--- config.mk ---
export PLATFORM = ihp-sg13g2
export DESIGN_NAME = alu_op_sequencer
export DESIGN_NICKNAME = d
export VERILOG_FILES = /design/src/rtl/alu_seq_pkg.sv /design/src/rtl/alu_seq_fifo.sv /design/src/rtl/alu_op_sequencer.sv
export SDC_FILE = /design/constraint.sdc
export NUM_CORES = 1
export LEC_CHECK = 0
export BUFFER_PORTS_ARGS = -buffer_cell sg13g2_buf_2
export CORE_UTILIZATION = 64
export CTS_CLUSTER_SIZE = 8
export DETAILED_ROUTE_END_ITERATION = 16
export GPL_TIMING_DRIVEN = 0
export PLACE_DENSITY = 0.95
export SYNTH_ARGS = -nofsm -noshare
export SYNTH_HDL_FRONTEND = slang
export SYNTH_SLANG_ARGS = --single-unit
export TNS_END_PERCENT = 10
--- constraint.sdc ---
create_clock -name clock -period 2 [get_ports clock]
set_clock_uncertainty 0.05 [all_clocks]
set_input_delay 0.3 -clock clock [delete_from_list [all_inputs] [get_ports clock]]
set_output_delay 0.3 -clock clock [all_outputs]
set_load 0.02 [all_outputs]
--- src/rtl/alu_seq_pkg.sv ---
// alu_seq_pkg
//   Shared definitions for the ALU operation sequencer:
//   - default ALU widths (function key, operand, result)
//   - ALU function key encodings
//   - sequencer FSM state encoding
//   - queued instruction layout {key, a}
// No ports (package only).

package alu_seq_pkg;

    localparam int KEY_W  = 3;
    localparam int OPND_W = 4;
    localparam int RES_W  = 8;

    typedef enum logic [KEY_W-1:0] {
        ADD_RIPPLE = 3'd0,
        ADD        = 3'd1,
        ORXOR      = 3'd2,
        REDOR      = 3'd3,
        REDAND     = 3'd4,
        SHL        = 3'd5,
        SHR        = 3'd6,
        MUL        = 3'd7
    } alu_key_e;

    typedef enum logic [1:0] {
        IDLE,
        ISSUE,
        CAPTURE,
        DONE
    } state_t;

    typedef struct packed {
        logic [KEY_W-1:0]  key;
        logic [OPND_W-1:0] a;
    } instr_t;

endpackage

--- src/rtl/alu_seq_fifo.sv ---
// alu_seq_fifo
//   Synchronous instruction FIFO for the ALU sequencer.
//   Ports:
//     clock, reset      - rising-edge clock, synchronous active-high reset
//     push, push_data   - write request and data (ignored when full)
//     pop               - remove head entry (ignored when empty)
//     head              - current head entry
//     head_next         - entry that becomes head after a pop this cycle,
//                         including a same-cycle push into a single-entry FIFO
//     full, empty       - occupancy flags
//     single            - exactly one entry stored

module alu_seq_fifo #(
    parameter int DEPTH = 8,
    parameter int WIDTH = 7
) (
    input  logic             clock,
    input  logic             reset,
    input  logic             push,
    input  logic [WIDTH-1:0] push_data,
    input  logic             pop,
    output logic [WIDTH-1:0] head,
    output logic [WIDTH-1:0] head_next,
    output logic             full,
    output logic             empty,
    output logic             single
);

    localparam int AW = $clog2(DEPTH);
    localparam int CW = AW + 1;

    logic [WIDTH-1:0] mem [DEPTH];
    logic [AW-1:0]    wr_ptr;
    logic [AW-1:0]    rd_ptr;
    logic [AW-1:0]    rd_ptr_inc;
    logic [CW-1:0]    count;
    logic             do_push;
    logic             do_pop;

    assign full    = (count == CW'(DEPTH));
    assign empty   = (count == '0);
    assign single  = (count == CW'(1));
    assign do_push = push && !full;
    assign do_pop  = pop && !empty;

    assign rd_ptr_inc = rd_ptr + AW'(1);
    assign head       = mem[rd_ptr];
    // With one entry left, the successor of the head can only be the word
    // being pushed in the same cycle.
    assign head_next  = (count > CW'(1)) ? mem[rd_ptr_inc] : push_data;

    // Storage array kept free of reset so it maps onto plain RAM/registers.
    always_ff @(posedge clock) begin
        if (do_push) begin
            mem[wr_ptr] <= push_data;
        end
    end

    // Pointers wrap naturally because DEPTH is a power of two; the separate
    // count tells full from empty.
    always_ff @(posedge clock) begin
        if (reset) begin
            wr_ptr <= '0;
            rd_ptr <= '0;
            count  <= '0;
        end else begin
            if (do_push) begin
                wr_ptr <= wr_ptr + AW'(1);
            end
            if (do_pop) begin
                rd_ptr <= rd_ptr_inc;
            end
            case ({do_push, do_pop})
                2'b10:   count <= count + CW'(1);
                2'b01:   count <= count - CW'(1);
                default: count <= count;
            endcase
        end
    end

endmodule

--- src/rtl/alu_op_sequencer.sv ---
// alu_op_sequencer
//   Runs a queued program of {key, A} instructions through an external
//   combinational ALU. B is always the low operand nibble of the internal
//   accumulator; each ALU result is written back into the accumulator.
//   Optional build macro: ALU_OP_SEQUENCER_FLAGS_EN adds flags[1:0] = {zero, carry}.
//   Ports:
//     clock, reset            - rising-edge clock, synchronous active-high reset
//     in_valid/in_ready       - instruction push handshake (in_ready = not full)
//     in_key, in_a            - pushed instruction fields
//     run                     - start program (IDLE only)
//     clear_acc               - zero accumulator (IDLE only)
//     alu_key, alu_a, alu_b   - ALU operand outputs
//     alu_result              - ALU result input, sampled in CAPTURE
//     acc                     - accumulator
//     busy                    - high in ISSUE/CAPTURE
//     done                    - one-cycle pulse when the program completes
//     op_count                - instructions retired since run, saturating
//     flags                   - {zero, carry} of last capture (macro builds only)

module alu_op_sequencer
    import alu_seq_pkg::state_t, alu_seq_pkg::IDLE, alu_seq_pkg::ISSUE,
           alu_seq_pkg::CAPTURE, alu_seq_pkg::DONE;
#(
    parameter int DEPTH  = 8,
    parameter int OPND_W = 4,
    parameter int RES_W  = 8,
    parameter int KEY_W  = 3
) (
    input  logic              clock,
    input  logic              reset,
    input  logic              in_valid,
    output logic              in_ready,
    input  logic [KEY_W-1:0]  in_key,
    input  logic [OPND_W-1:0] in_a,
    input  logic              run,
    input  logic              clear_acc,
    output logic [KEY_W-1:0]  alu_key,
    output logic [OPND_W-1:0] alu_a,
    output logic [OPND_W-1:0] alu_b,
    input  logic [RES_W-1:0]  alu_result,
    output logic [RES_W-1:0]  acc,
    output logic              busy,
    output logic              done,
    output logic [7:0]        op_count
`ifdef ALU_OP_SEQUENCER_FLAGS_EN
    ,
    output logic [1:0]        flags
`endif
);

`ifdef ALU_OP_SEQUENCER_FLAGS_EN
    import alu_seq_pkg::ADD_RIPPLE, alu_seq_pkg::ADD;
`endif

    localparam int IW = KEY_W + OPND_W;

    state_t         state;
    logic           push_fire;
    logic           fifo_full;
    logic           fifo_empty;
    logic           fifo_single;
    logic           fifo_pop;
    logic [IW-1:0]  fifo_head;
    logic [IW-1:0]  fifo_head_next;

    assign in_ready  = !fifo_full;
    assign push_fire = in_valid && in_ready;
    assign fifo_pop  = (state == CAPTURE);
    assign alu_b     = acc[OPND_W-1:0];

    alu_seq_fifo #(
        .DEPTH (DEPTH),
        .WIDTH (IW)
    ) u_fifo (
        .clock     (clock),
        .reset     (reset),
        .push      (push_fire),
        .push_data ({in_key, in_a}),
        .pop       (fifo_pop),
        .head      (fifo_head),
        .head_next (fifo_head_next),
        .full      (fifo_full),
        .empty     (fifo_empty),
        .single    (fifo_single)
    );

    // Sequencer FSM. ALU operands are loaded on the edge that enters ISSUE so
    // they are stable through ISSUE and CAPTURE; when looping straight from
    // CAPTURE the FIFO's head_next supplies the post-pop head.
    always_ff @(posedge clock) begin
        if (reset) begin
            state    <= IDLE;
            acc      <= '0;
            op_count <= '0;
            done     <= 1'b0;
            busy     <= 1'b0;
            alu_key  <= '0;
            alu_a    <= '0;
`ifdef ALU_OP_SEQUENCER_FLAGS_EN
            flags    <= '0;
`endif
        end else begin
            done <= 1'b0;
            case (state)
                IDLE: begin
                    if (clear_acc) begin
                        acc <= '0;
                    end
                    if (run) begin
                        op_count <= '0;
`ifdef ALU_OP_SEQUENCER_FLAGS_EN
                        flags    <= '0;
`endif
                        if (!fifo_empty) begin
                            state   <= ISSUE;
                            busy    <= 1'b1;
                            alu_key <= fifo_head[IW-1:OPND_W];
                            alu_a   <= fifo_head[OPND_W-1:0];
                        end else begin
                            state <= DONE;
                            done  <= 1'b1;
                        end
                    end
                end
                ISSUE: begin
                    state <= CAPTURE;
                end
                CAPTURE: begin
                    acc <= alu_result;
                    if (op_count != 8'hFF) begin
                        op_count <= op_count + 8'd1;
                    end
`ifdef ALU_OP_SEQUENCER_FLAGS_EN
                    flags[1] <= (alu_result == '0);
                    flags[0] <= ((alu_key == KEY_W'(ADD_RIPPLE)) || (alu_key == KEY_W'(ADD)))
                                ? alu_result[OPND_W] : 1'b0;
`endif
                    // Head is popped this edge; keep going if anything remains,
                    // including an instruction arriving right now.
                    if (!fifo_single || push_fire) begin
                        state   <= ISSUE;
                        alu_key <= fifo_head_next[IW-1:OPND_W];
                        alu_a   <= fifo_head_next[OPND_W-1:0];
                    end else begin
                        state <= DONE;
                        busy  <= 1'b0;
                        done  <= 1'b1;
                    end
                end
                DONE: begin
                    state <= IDLE;
                end
                default: begin
                    state <= IDLE;
                end
            endcase
        end
    end

endmodule

==> reports/qor.yml, run 1 <==
status: "complete, but fails checks"
violations: "max-fanout violations"
overflow: 0
crit_type: "reg2reg"
core_area_um2: 14000
setup-tns-final_ns: 0
grt.busiest_layer: "Metal2"
fmax_mhz: 613
hold_viol_final: 0
syn_area_um2: 9230
antenna_found_initial: 0
cp.required_ns: 2.18
dp_slack_ns: 0.429
synth_top_flop_cell: "dfrbpq_1"
dpl.hpwl_mm: 14.4
ys_seq_area_share_pct: 51.0
grtUsagemetal2_pct: 31.7
cts_sinks: 96
final_area_um2: 10900
rows: 31
p_per_area_nw_per_um2: 448
rsz0062_at_grt: "false"
synth_top_cell_area_share_pct: 51.0
wl_per_cell_um: 29.6
drt_pre_antenna_iters: 5
placed_area_um2: 10500
clk_latency_ns: 0.34
drt_iter0_drc: 473
avgSynthCellArea_um2: 19.5
ys_seq_elements: 96
nFillCells: 524
netlist_top_cells_area: "dfrbpq_1 51%, mux2_1 11%, mux4_1 7.4%"
die-area_um2: 24000
clk_pin_slew_ns: 0.04
crit_path_frequent_cell: "buf_4"
drive_above_1_share_pct: 14.3
cts_repair_resize_count: 0
end_kind: "register"
tap_cells: 0
nets: 679
finalWorstSetupSlack_ns: 0.369
initial_utilization_pct: 65.9
drv_slew: 0
yosys.area.top_type: "dfrbpq_1"
avgViaCountPerCell: 6.56
io_pins: 50
fp.dieH_um: 155
gp_congestion: 0.451
die_x_um: 155
drc: 0
n_antenna_cell: 0
cts_tree: "built"
cp_max_fo: 8
leakage_nw: 270
final.min_clock_period_ns: 1.63
h-tree-depth: 4
grt_pass1_wl_mm: 30.1
syn_to_final_growth_pct: 18.2
vias: 4311
dp_cells: 640
cts_buffers: 17
synth_warnings: 1
grtUsagemetal4_pct: 0.514
worst_pin_slew_ns: 0.340
slowest_stage: "buf_1"
io_buffers: 44
finalSetupViolCount: 0
max_cap_viol_count: 0
hold_buffers: 0
start_kind: "register"
max_stage_delay_ns: 0.25
routed_wl_mm: 19.5
crit_chain: "buf_8 -> or2_2 -> o21ai_1 -> buf_4 -> nor2_2 -> nand3_1 -> buf_4 -> buf_1 -> mux2_1"
ir_worst_vdd_mv: 7.22
worstHoldPathType: "in2reg"
fanout_violations: 1
worstPathArrival_ns: 1.81
postRouteAntennaNets: 0
syn-instance-count: 474
stdcell_count: 657
cts_buffer_depth: 2
grt_max_degree: 17
cts_root_buf: "buf_4"
grt_pass1_vias: 4124
max_slew_margin_pct: 86.4
finalCritPeriodShare_pct: 81.6
grt_usage_pct: 11.3
grtUsagemetal3_pct: 15.0
ys_types: 34
post-cts-setup-buffer-count: 0
p_total_mw: 4.88
==> metal layers <==
layer	vias up	routed length (um)
Metal3	268	7530
Metal5	-	75
Metal2	1981	10200
Metal4	13	1660
Metal1	2049	-
==> worst paths after layout <==
kind	startpoint	depth (start not counted)	end	slack, ns
setup / recovery	u_fifo.count[1]$_SDFFE_PP0P_	9	u_fifo.mem[3][6]$_DFFE_PP_	0.37
hold / removal	in_a[0]	2	u_fifo.mem[7][0]$_DFFE_PP_	0.10
setup reg to reg	u_fifo.count[1]$_SDFFE_PP0P_	9	u_fifo.mem[3][6]$_DFFE_PP_	0.37
hold reg to reg	alu_key[2]$_SDFFE_PP0P_	2	alu_key[2]$_SDFFE_PP0P_	0.25
==> placed cells by master (no fill, tap or decap), types with 10 or more instances in the layout <==
master	instances
inv_1	13
nor2_1	42
buf_2	63
dfrbpq_1	96
o21ai_1	33
mux4_1	18
a21oi_1	24
buf_8	18
xnor2_1	10
a22oi_1	21
mux2_1	54
tiehi	96
nand3_1	11
nand2b_1	11
buf_1	48
nor2b_1	11
nand2_1	32
==> worst max-delay path: cells and delay by family (launching register included) <==
kind | cells | cell delay [ns]
AOI/OAI and AO/OA | 1 | 0.12
DFF | 1 | 0.18
buffers and inverters | 4 | 0.60
and+or+nand+nor | 3 | 0.34
muxes | 1 | 0.23
==> Yosys cell counts, types with 10 or more instances <==
library cell	instances
dfrbpq_1	96
mux2_1	54
nor2_1	42
o21ai_1	33
nand2_1	32
a21oi_1	24
a22oi_1	21
buf_1	21
buf_2	19
mux4_1	18
inv_1	13
nand2b_1	11
nand3_1	11
nor2b_1	11
xnor2_1	10
==> state kept, by name, summed over array words and instances (netlist names), named ones only <==
signal / count
done: 1
busy: 1
op_count: 8
alu_a: 4
state: 2
u_fifo.count: 4
acc: 8
u_fifo.mem: 56
u_fifo.wr_ptr: 3
alu_key: 3
u_fifo.rd_ptr: 3
==> power breakdown <==
| group | internal [mW] | total [mW] | switching, mW |
|---|---|---|---|
| Clock | 0.604 | 1.07 | 0.470 |
| Sequential | 2.93 | 3.06 | 0.132 |
| Combinational | 0.367 | 0.746 | 0.379 |
| Total | 3.90 | 4.88 | 0.981 |
==> logic make-up (layout without fill, tap and decap cells) <==
family | Yosys count | in the layout | share of synthesized area, %
and+or+nand+nor | 140 | 140 | 13.1
DFF | 96 | 96 | 51.0
AOI/OAI and AO/OA | 95 | 95 | 10.6
muxes | 72 | 72 | 18.1
buffers and inverters | 60 | 148 | 5.59
xor gates and xnor gates | 10 | 10 | 1.57
other | 1 | 96 | 0.0787
==> per-stage QoR <==
stage	hold WS (ns)	utilization (%)
floorplan	0.222	-
global placement	0.229	73.6
detailed placement	0.233	75.0
CTS	0.0937	77.8
global route	0.0825	77.8
finish	0.104	77.8
==> area by class of cell <==
cell class | instances | area [um2] | share of cell area [%]
multi-input combinational | 317 | 4000 | 36.7
inverter | 13 | 70.8 | 0.649
clock buffer | 17 | 392 | 3.59
timing repair buffer | 71 | 595 | 5.46
sequential | 96 | 4700 | 43.1
tie | 96 | 697 | 6.39
buffer | 47 | 445 | 4.08
Power figures use the tool's default switching activity.
==> run 2: changes to the inputs <==
CORE_UTILIZATION = 53   (was 64)
PLACE_DENSITY = 0.84   (was 0.95)
clock period = 1.5 ns   (was 2 ns; I/O delays follow)
==> run 2 against run 1 <==
Against the previous run: the run still ends with max-fanout violations unresolved; maximum frequency increased by 13%; clock power increased by 35%; non-clock buffer count is 4 higher; via count shrank 4.9%; critical path depth is the same; final cell count rose by 0.61%; count of clock-buffer cells in the layout did not move; register-to-register slack worse by 0.31 ns; critical path type unchanged.
==> reports/qor.yml, run 2 (synthesized netlist as in run 1, its figures left out) <==
status: "complete, but fails checks"  # unchanged
violations: "max-fanout violations"  # unchanged
grtUsagemetal4_pct: 1.08  # was 0.514%
leakage_nw: 439  # was 270 nW
die-area_um2: 27900  # was 24,000 um2
end_kind: "register"  # unchanged
avgViaCountPerCell: 6.20  # was 6.56
worstPathArrival_ns: 1.60  # was 1.81 ns
tap_cells: 0  # unchanged
clkPwrFrac_pct: 22.0  # about the same
grt_usage_pct: 9.34  # was 11.3%
p_comb_share_pct: 15.4  # was 15.3%
cp_max_fo: 8  # unchanged
cts_buffer_depth: 2  # unchanged
io_buffers: 44  # unchanged
switchingPower_mw: 1.30  # was 0.981 mW
h-tree-depth: 4  # unchanged
nFillCells: 794  # was 524
n_antenna_cell: 0  # unchanged
start_kind: "register"  # unchanged
gp_congestion: 0.527  # was 0.451
switching_share_pct: 20.0  # was 20.1%
final_cell_mix: "96 x tiehi, 95 x dfrbpq_1, 68 x buf_2"  # was 96 x dfrbpq_1, 96 x tiehi, 63 x buf_2
regMostFlops: "u_fifo.mem"  # unchanged
dpl.hpwl_mm: 14.3  # was 14.4 mm
fin_util_pct: 65.1  # was 77.8%
largest_reg_flops: 56  # unchanged
rows: 34  # was 31
internal-power_mw: 5.22  # was 3.90 mW
fanout_violations: 1  # unchanged
drt_iter0_drc: 277  # was 473
ir_worst_vdd_mv: 10.1  # was 7.22 mV
nets: 683  # was 679
cts_tree: "built"  # unchanged
core_area_um2: 16900  # was 14,000 um2
fmax_mhz: 695  # was 613 MHz
grt_pass1_vias: 4068  # was 4,124
clk_pin_slew_ns: 0.04  # about the same
initial_utilization_pct: 54.6  # was 65.9%
seqPwrFrac_pct: 62.5  # was 62.7%
grt_pass1_wl_mm: 29.2  # was 30.1 mm
io_pins: 50  # unchanged
overflow: 0  # unchanged
vias: 4098  # was 4,311
cts_root_buf: "buf_4"  # unchanged
drc: 0  # unchanged
crit_chain: "buf_8 -> or2_2 -> o21ai_1 -> buf_4 -> nor2_2 -> nand3_1 -> buf_2 -> buf_2 -> mux2_1"  # was buf_8 -> or2_2 -> o21ai_1 -> buf_4 -> nor2_2 -> nand3_1 -> buf_4 -> buf_1 -> mux2_1
routed_wl_mm: 18.9  # was 19.5 mm
crit_path_frequent_cell: "buf_2"  # was buf_4
p_total_mw: 6.52  # was 4.88 mW
slowest_stage: "mux2_1"  # was buf_1
wl_per_cell_um: 28.5  # was 29.6 um
worstHoldPathType: "in2reg"  # unchanged
clk_latency_ns: 0.34  # about the same
grt_max_degree: 17  # unchanged
hold_viol_final: 0  # unchanged
drv_slew: 0  # unchanged
p_per_area_nw_per_um2: 593  # was 448 nW/um2
cp.required_ns: 1.67  # was 2.18 ns
cts_sinks: 96  # unchanged
max_slew_margin_pct: 87.3  # was 86.4%
crit_type: "reg2reg"  # unchanged
max_stage_delay_ns: 0.19  # was 0.25 ns
drt_pre_antenna_iters: 4  # was 5
max_cap_viol_count: 0  # unchanged
antenna_found_initial: 0  # unchanged
final_common_cell: "tiehi"
grtUsagemetal2_pct: 24.3  # was 31.7%
finalSetupViolCount: 0  # unchanged
cts_buffers: 17  # unchanged
die_x_um: 167  # was 155 um
drive_above_1_share_pct: 16.3  # was 14.3%
dp_cells: 640  # unchanged
final.min_clock_period_ns: 1.44  # was 1.63 ns
postRouteAntennaNets: 0  # unchanged
grtUsagemetal3_pct: 13.4  # was 15.0%
finalCritPeriodShare_pct: 95.9  # was 81.6%
reg_top3: "u_fifo.mem: 56 flops, acc: 8 flops, op_count: 8 flops"  # unchanged
syn_to_final_growth_pct: 19.2  # was 18.2%
worst_pin_slew_ns: 0.317  # was 0.340 ns
fp.dieH_um: 167  # was 155 um
grt.busiest_layer: "Metal2"  # unchanged
stdcell_count: 661  # was 657
-- run 2: cell count changes in the layout (fill, tap and decap cells not counted), sizes merged --
cell and change:
buf +4
-- run 2: worst paths after layout --
check	startpoint	slack, ns	depth (start not counted)	to
setup / recovery	u_fifo.count[1]$_SDFFE_PP0P_	0.06	9	u_fifo.mem[1][3]$_DFFE_PP_
hold reg to reg	busy$_SDFFE_PP0P_	0.25	2	busy$_SDFFE_PP0P_
hold / removal	alu_result[1]	0.03	3	acc[1]$_SDFFE_PP0P_
setup reg to reg	u_fifo.count[1]$_SDFFE_PP0P_	0.06	9	u_fifo.mem[1][3]$_DFFE_PP_
-- run 2: power groups by stage --
stage	Combinational (mW)	Sequential, mW	Clock (mW)
after floorplan	0.686	4.08	0
after global placement	0.906	4.09	0
after detailed placement	0.965	4.11	0
after CTS	0.975	4.07	1.45
after global routing	1.10	4.10	1.55
final	1.01	4.08	1.44
-- run 2: repair_timing --
item / 4_1_cts / 5_1_grt
hold buffers: 0 / 0
setup buffers: 0 / 4
pin swaps: 0 / 5
setup endpoints to repair: 26 / 25
gates resized for setup: 9 / 13
-- run 2: layer usage --
metal	routed length [um]	vias to the layer above
Metal5	60	-
Metal1	-	2055
Metal2	9800	1869
Metal3	7740	168
Metal4	1250	6
-- run 2: layout make-up --
cell class | count | area, um2 | share of cell area [%]
flip-flops and latches | 96 | 4700 | 42.8
multi-input cells | 317 | 4000 | 36.4
tie cells | 96 | 697 | 6.33
repair buffers | 75 | 691 | 6.28
plain buffers | 47 | 445 | 4.04
clock buffers | 17 | 392 | 3.56
inverters | 13 | 70.8 | 0.643
-- run 2: metrics by stage --
stage | setup TNS [ns] | hold WS [ns] | instance area [um2] | setup WS [ns]
after floorplan | 0 | 0.222 | 9920 | 0.305
final | 0 | 0.0330 | 11000 | 0.0617
after global placement | 0 | 0.234 | 10300 | 0.182
after CTS | 0 | 0.0145 | 10900 | 0.0120
after detailed placement | -0.517 | 0.231 | 10500 | -0.0850
after global routing | -0.0263 | 0.00899 | 11000 | -0.0257
-- run 2: worst max-delay path, delay by kind of cell, from the launching register on --
kind,cells,cell delay [ns]
AO/OA/AOI/OAI,1,0.11
buffers and inverters,4,0.51
flip-flops,1,0.18
multiplexers,1,0.19
AND/OR/NAND/NOR,3,0.28
==> run 3: changes to the inputs <==
CORE_UTILIZATION = 47   (was 53)
PLACE_DENSITY = 0.74   (was 0.84)
==> run 3 against run 2 <==
Against the previous run: the run still ends with max-fanout violations unresolved; largest power group unchanged; maximum frequency is 1.8% higher; flip-flop and latch count stayed put; power is 14% higher; first-iteration DRC count is 21% lower; sequential share of layout area is 1.3 points lower; die area is 10% higher; setup slack better by 0.025 ns; global-route usage is 0.90 points lower; combinational power hardly changed; final area is 3.2% higher.
==> reports/qor.yml, run 3 (synthesized netlist as in run 1, its figures left out) <==
dp_slack_ns: -0.115  # was -0.0850 ns
status: "complete, but fails checks"  # unchanged
cts_buffers: 17  # unchanged
start_kind: "register"  # unchanged
clk_pin_slew_ns: 0.03  # was 0.04 ns
drive_above_1_share_pct: 17.0  # was 16.3%
holdWs_ns: 0.0750  # was 0.0330 ns
die_x_um: 175  # was 167 um
hold_buffers: 0  # unchanged
fp.dieH_um: 175  # was 167 um
drc: 0  # unchanged
finalWorstSetupSlack_ns: 0.0870  # was 0.0617 ns
hold_path_depth: 3  # unchanged
holdPathEnd: "acc[6]$_SDFFE_PP0P_"  # was acc[1]$_SDFFE_PP0P_
avgViaCountPerCell: 6.17  # was 6.20
clk_latency_ns: 0.30  # was 0.34 ns
grtUsagemetal2_pct: 21.6  # was 24.3%
crit_type: "reg2reg"  # unchanged
reg2reg_to: "alu_key[0]$_SDFFE_PP0P_"  # was u_fifo.mem[1][3]$_DFFE_PP_
cts_tree: "built"  # unchanged
reg2regPathDepth: 7  # was 9
reg_top3: "u_fifo.mem: 56 flops, acc: 8 flops, op_count: 8 flops"  # unchanged
gp_congestion: 0.473  # was 0.527
cts_buffer_depth: 2  # unchanged
ir_worst_vdd_mv: 31.3  # was 10.1 mV
path_depth: 7  # was 9
grt_pass1_vias: 4070  # was 4,068
dpl.hpwl_mm: 14.3  # about the same
cts_sinks: 96  # unchanged
grt_max_degree: 17  # unchanged
rsz0062_at_grt: "false"
ff2ff_setup_slack_ns: 0.09  # was 0.06 ns
cts_root_buf: "buf_8"  # was buf_4
end_kind: "register"  # unchanged
worstPathArrival_ns: 1.53  # was 1.60 ns
cp.required_ns: 1.62  # was 1.67 ns
regMostFlops: "u_fifo.mem"  # unchanged
grt.busiest_layer: "Metal2"  # unchanged
grtUsagemetal4_pct: 0.413  # was 1.08%
final_cell_mix: "96 x tiehi, 95 x dfrbpq_1, 69 x buf_2"  # was 96 x tiehi, 95 x dfrbpq_1, 68 x buf_2
rows: 36  # was 34
h-tree-depth: 4  # unchanged
die-area_um2: 30700  # was 27,900 um2
n_antenna_cell: 0  # unchanged
vias: 4059  # was 4,098
finalCritPeriodShare_pct: 94.2  # was 95.9%
nFillCells: 968  # was 794
drt_iter0_drc: 220  # was 277
finalSetupViolCount: 0  # unchanged
io_pins: 50  # unchanged
setup-tns-final_ns: 0  # unchanged
leakage_nw: 552  # was 439 nW
drv_slew: 0  # unchanged
crit_buf_inv: 3  # was 4
routed_wl_mm: 18.8  # was 18.9 mm
grtUsagemetal3_pct: 12.8  # was 13.4%
postRouteAntennaNets: 0  # unchanged
grt_pass1_wl_mm: 29.0  # was 29.2 mm
core_area_um2: 19000  # was 16,900 um2
fin_util_pct: 59.7  # was 65.1%
syn_to_final_growth_pct: 23.1  # was 19.2%
worstHoldPathType: "in2reg"  # unchanged
p_total_mw: 7.43  # was 6.52 mW
slowest_stage: "mux4_1"  # was mux2_1
final.min_clock_period_ns: 1.41  # was 1.44 ns
initial_utilization_pct: 48.5  # was 54.6%
hold_viol_final: 0  # unchanged
fmax_mhz: 708  # was 695 MHz
drt_pre_antenna_iters: 5  # was 4
p_per_area_nw_per_um2: 654  # was 593 nW/um2
fanout_violations: 1  # unchanged
tap_cells: 0  # unchanged
worst_pin_slew_ns: 0.315  # was 0.317 ns
max_stage_delay_ns: 0.24  # was 0.19 ns
antenna_found_initial: 0  # unchanged
grt_usage_pct: 8.43  # was 9.34%
min_from: "alu_result[6]"  # was alu_result[1]
largest_reg_flops: 56  # unchanged
crit_chain: "buf_2 -> buf_2 -> buf_4 -> mux4_1 -> mux2_1 -> a22oi_1 -> a21oi_1"  # was buf_8 -> or2_2 -> o21ai_1 -> buf_4 -> nor2_2 -> nand3_1 -> buf_2 -> buf_2 -> mux2_1
io_buffers: 44  # unchanged
crit_path_frequent_cell: "buf_2"  # unchanged
max_cap_viol_count: 0  # unchanged
wl_per_cell_um: 28.6  # was 28.5 um
final_common_cell: "tiehi"  # unchanged
max_slew_margin_pct: 87.4  # was 87.3%
nets: 680  # was 683
violations: "max-fanout violations"  # unchanged
cpLargestDelayFamily: "buffers and inverters"  # unchanged
cp_max_fo: 8  # unchanged
overflow: 0  # unchanged
## run 3: layout make-up
type / instances / area, um2 / share of cell area (%)
flip-flops and latches: 96 / 4700 / 41.4
multi-input cells: 317 / 4010 / 35.3
clock buffers: 17 / 749 / 6.60
tie cells: 96 / 697 / 6.14
repair buffers: 72 / 679 / 5.98
plain buffers: 47 / 445 / 3.91
inverters: 13 / 70.8 / 0.623
## run 3: worst max path at each step
| stage | slack, ns | end | from |
|---|---|---|---|
| 6_report | 0.09 | alu_key[0]$_SDFFE_PP0P_ | register |
| 3_5_place_dp | -0.12 | alu_a[1]$_SDFFE_PP0P_ | state[0]$_SDFFE_PP0P_ |
| 2_1_floorplan | 0.31 | u_fifo.mem[6][3]$_DFFE_PP_ | u_fifo.count[1]$_SDFFE_PP0P_ |
| 3_3_place_gp | 0.15 | alu_key[0]$_SDFFE_PP0P_ | register |
| 5_1_grt | 0.005 | acc[5]$_SDFFE_PP0P_ | state[1]$_SDFFE_PP0P_ |
| 4_1_cts | 0.0002 | alu_key[2]$_SDFFE_PP0P_ | u_fifo.rd_ptr[1]$_SDFFE_PP0P_ |
## run 3: per-layer routing
| metal | routed length [um] | vias up |
|---|---|---|
| Metal5 | 28 | - |
| Metal4 | 758 | 2 |
| Metal3 | 8380 | 125 |
| Metal2 | 9660 | 1884 |
| Metal1 | - | 2048 |
## run 3: timing repair
action                                 4_1_cts  5_1_grt
endpoints found under the hold margin        0        0
setup endpoints to repair                   25       20
resized for setup                           10       17
cloned                                       0        0
pin swaps                                    0        6
setup buffers                                0        1
## run 3: worst register-to-register path: stages, from the launching register on
cell	delay, ns
dfrbpq_1	0.17
buf_2	0.14
buf_2	0.14
buf_4	0.16
mux4_1	0.25
mux2_1	0.12
a22oi_1	0.16
a21oi_1	0.11
## run 3: stage by stage
step | instance area, um2 | std cells
final | 11400 | 658
after detailed placement | 10500 | 640
after global placement | 10300 | 613
after CTS | 11300 | 657
after global routing | 11400 | 658
after floorplan | 9920 | 569
## run 3: power by group
group | total, mW | internal [mW] | switching, mW
clock | 2.35 | 1.60 | 0.758
sequential | 4.08 | 3.91 | 0.162
combinational | 0.999 | 0.501 | 0.497
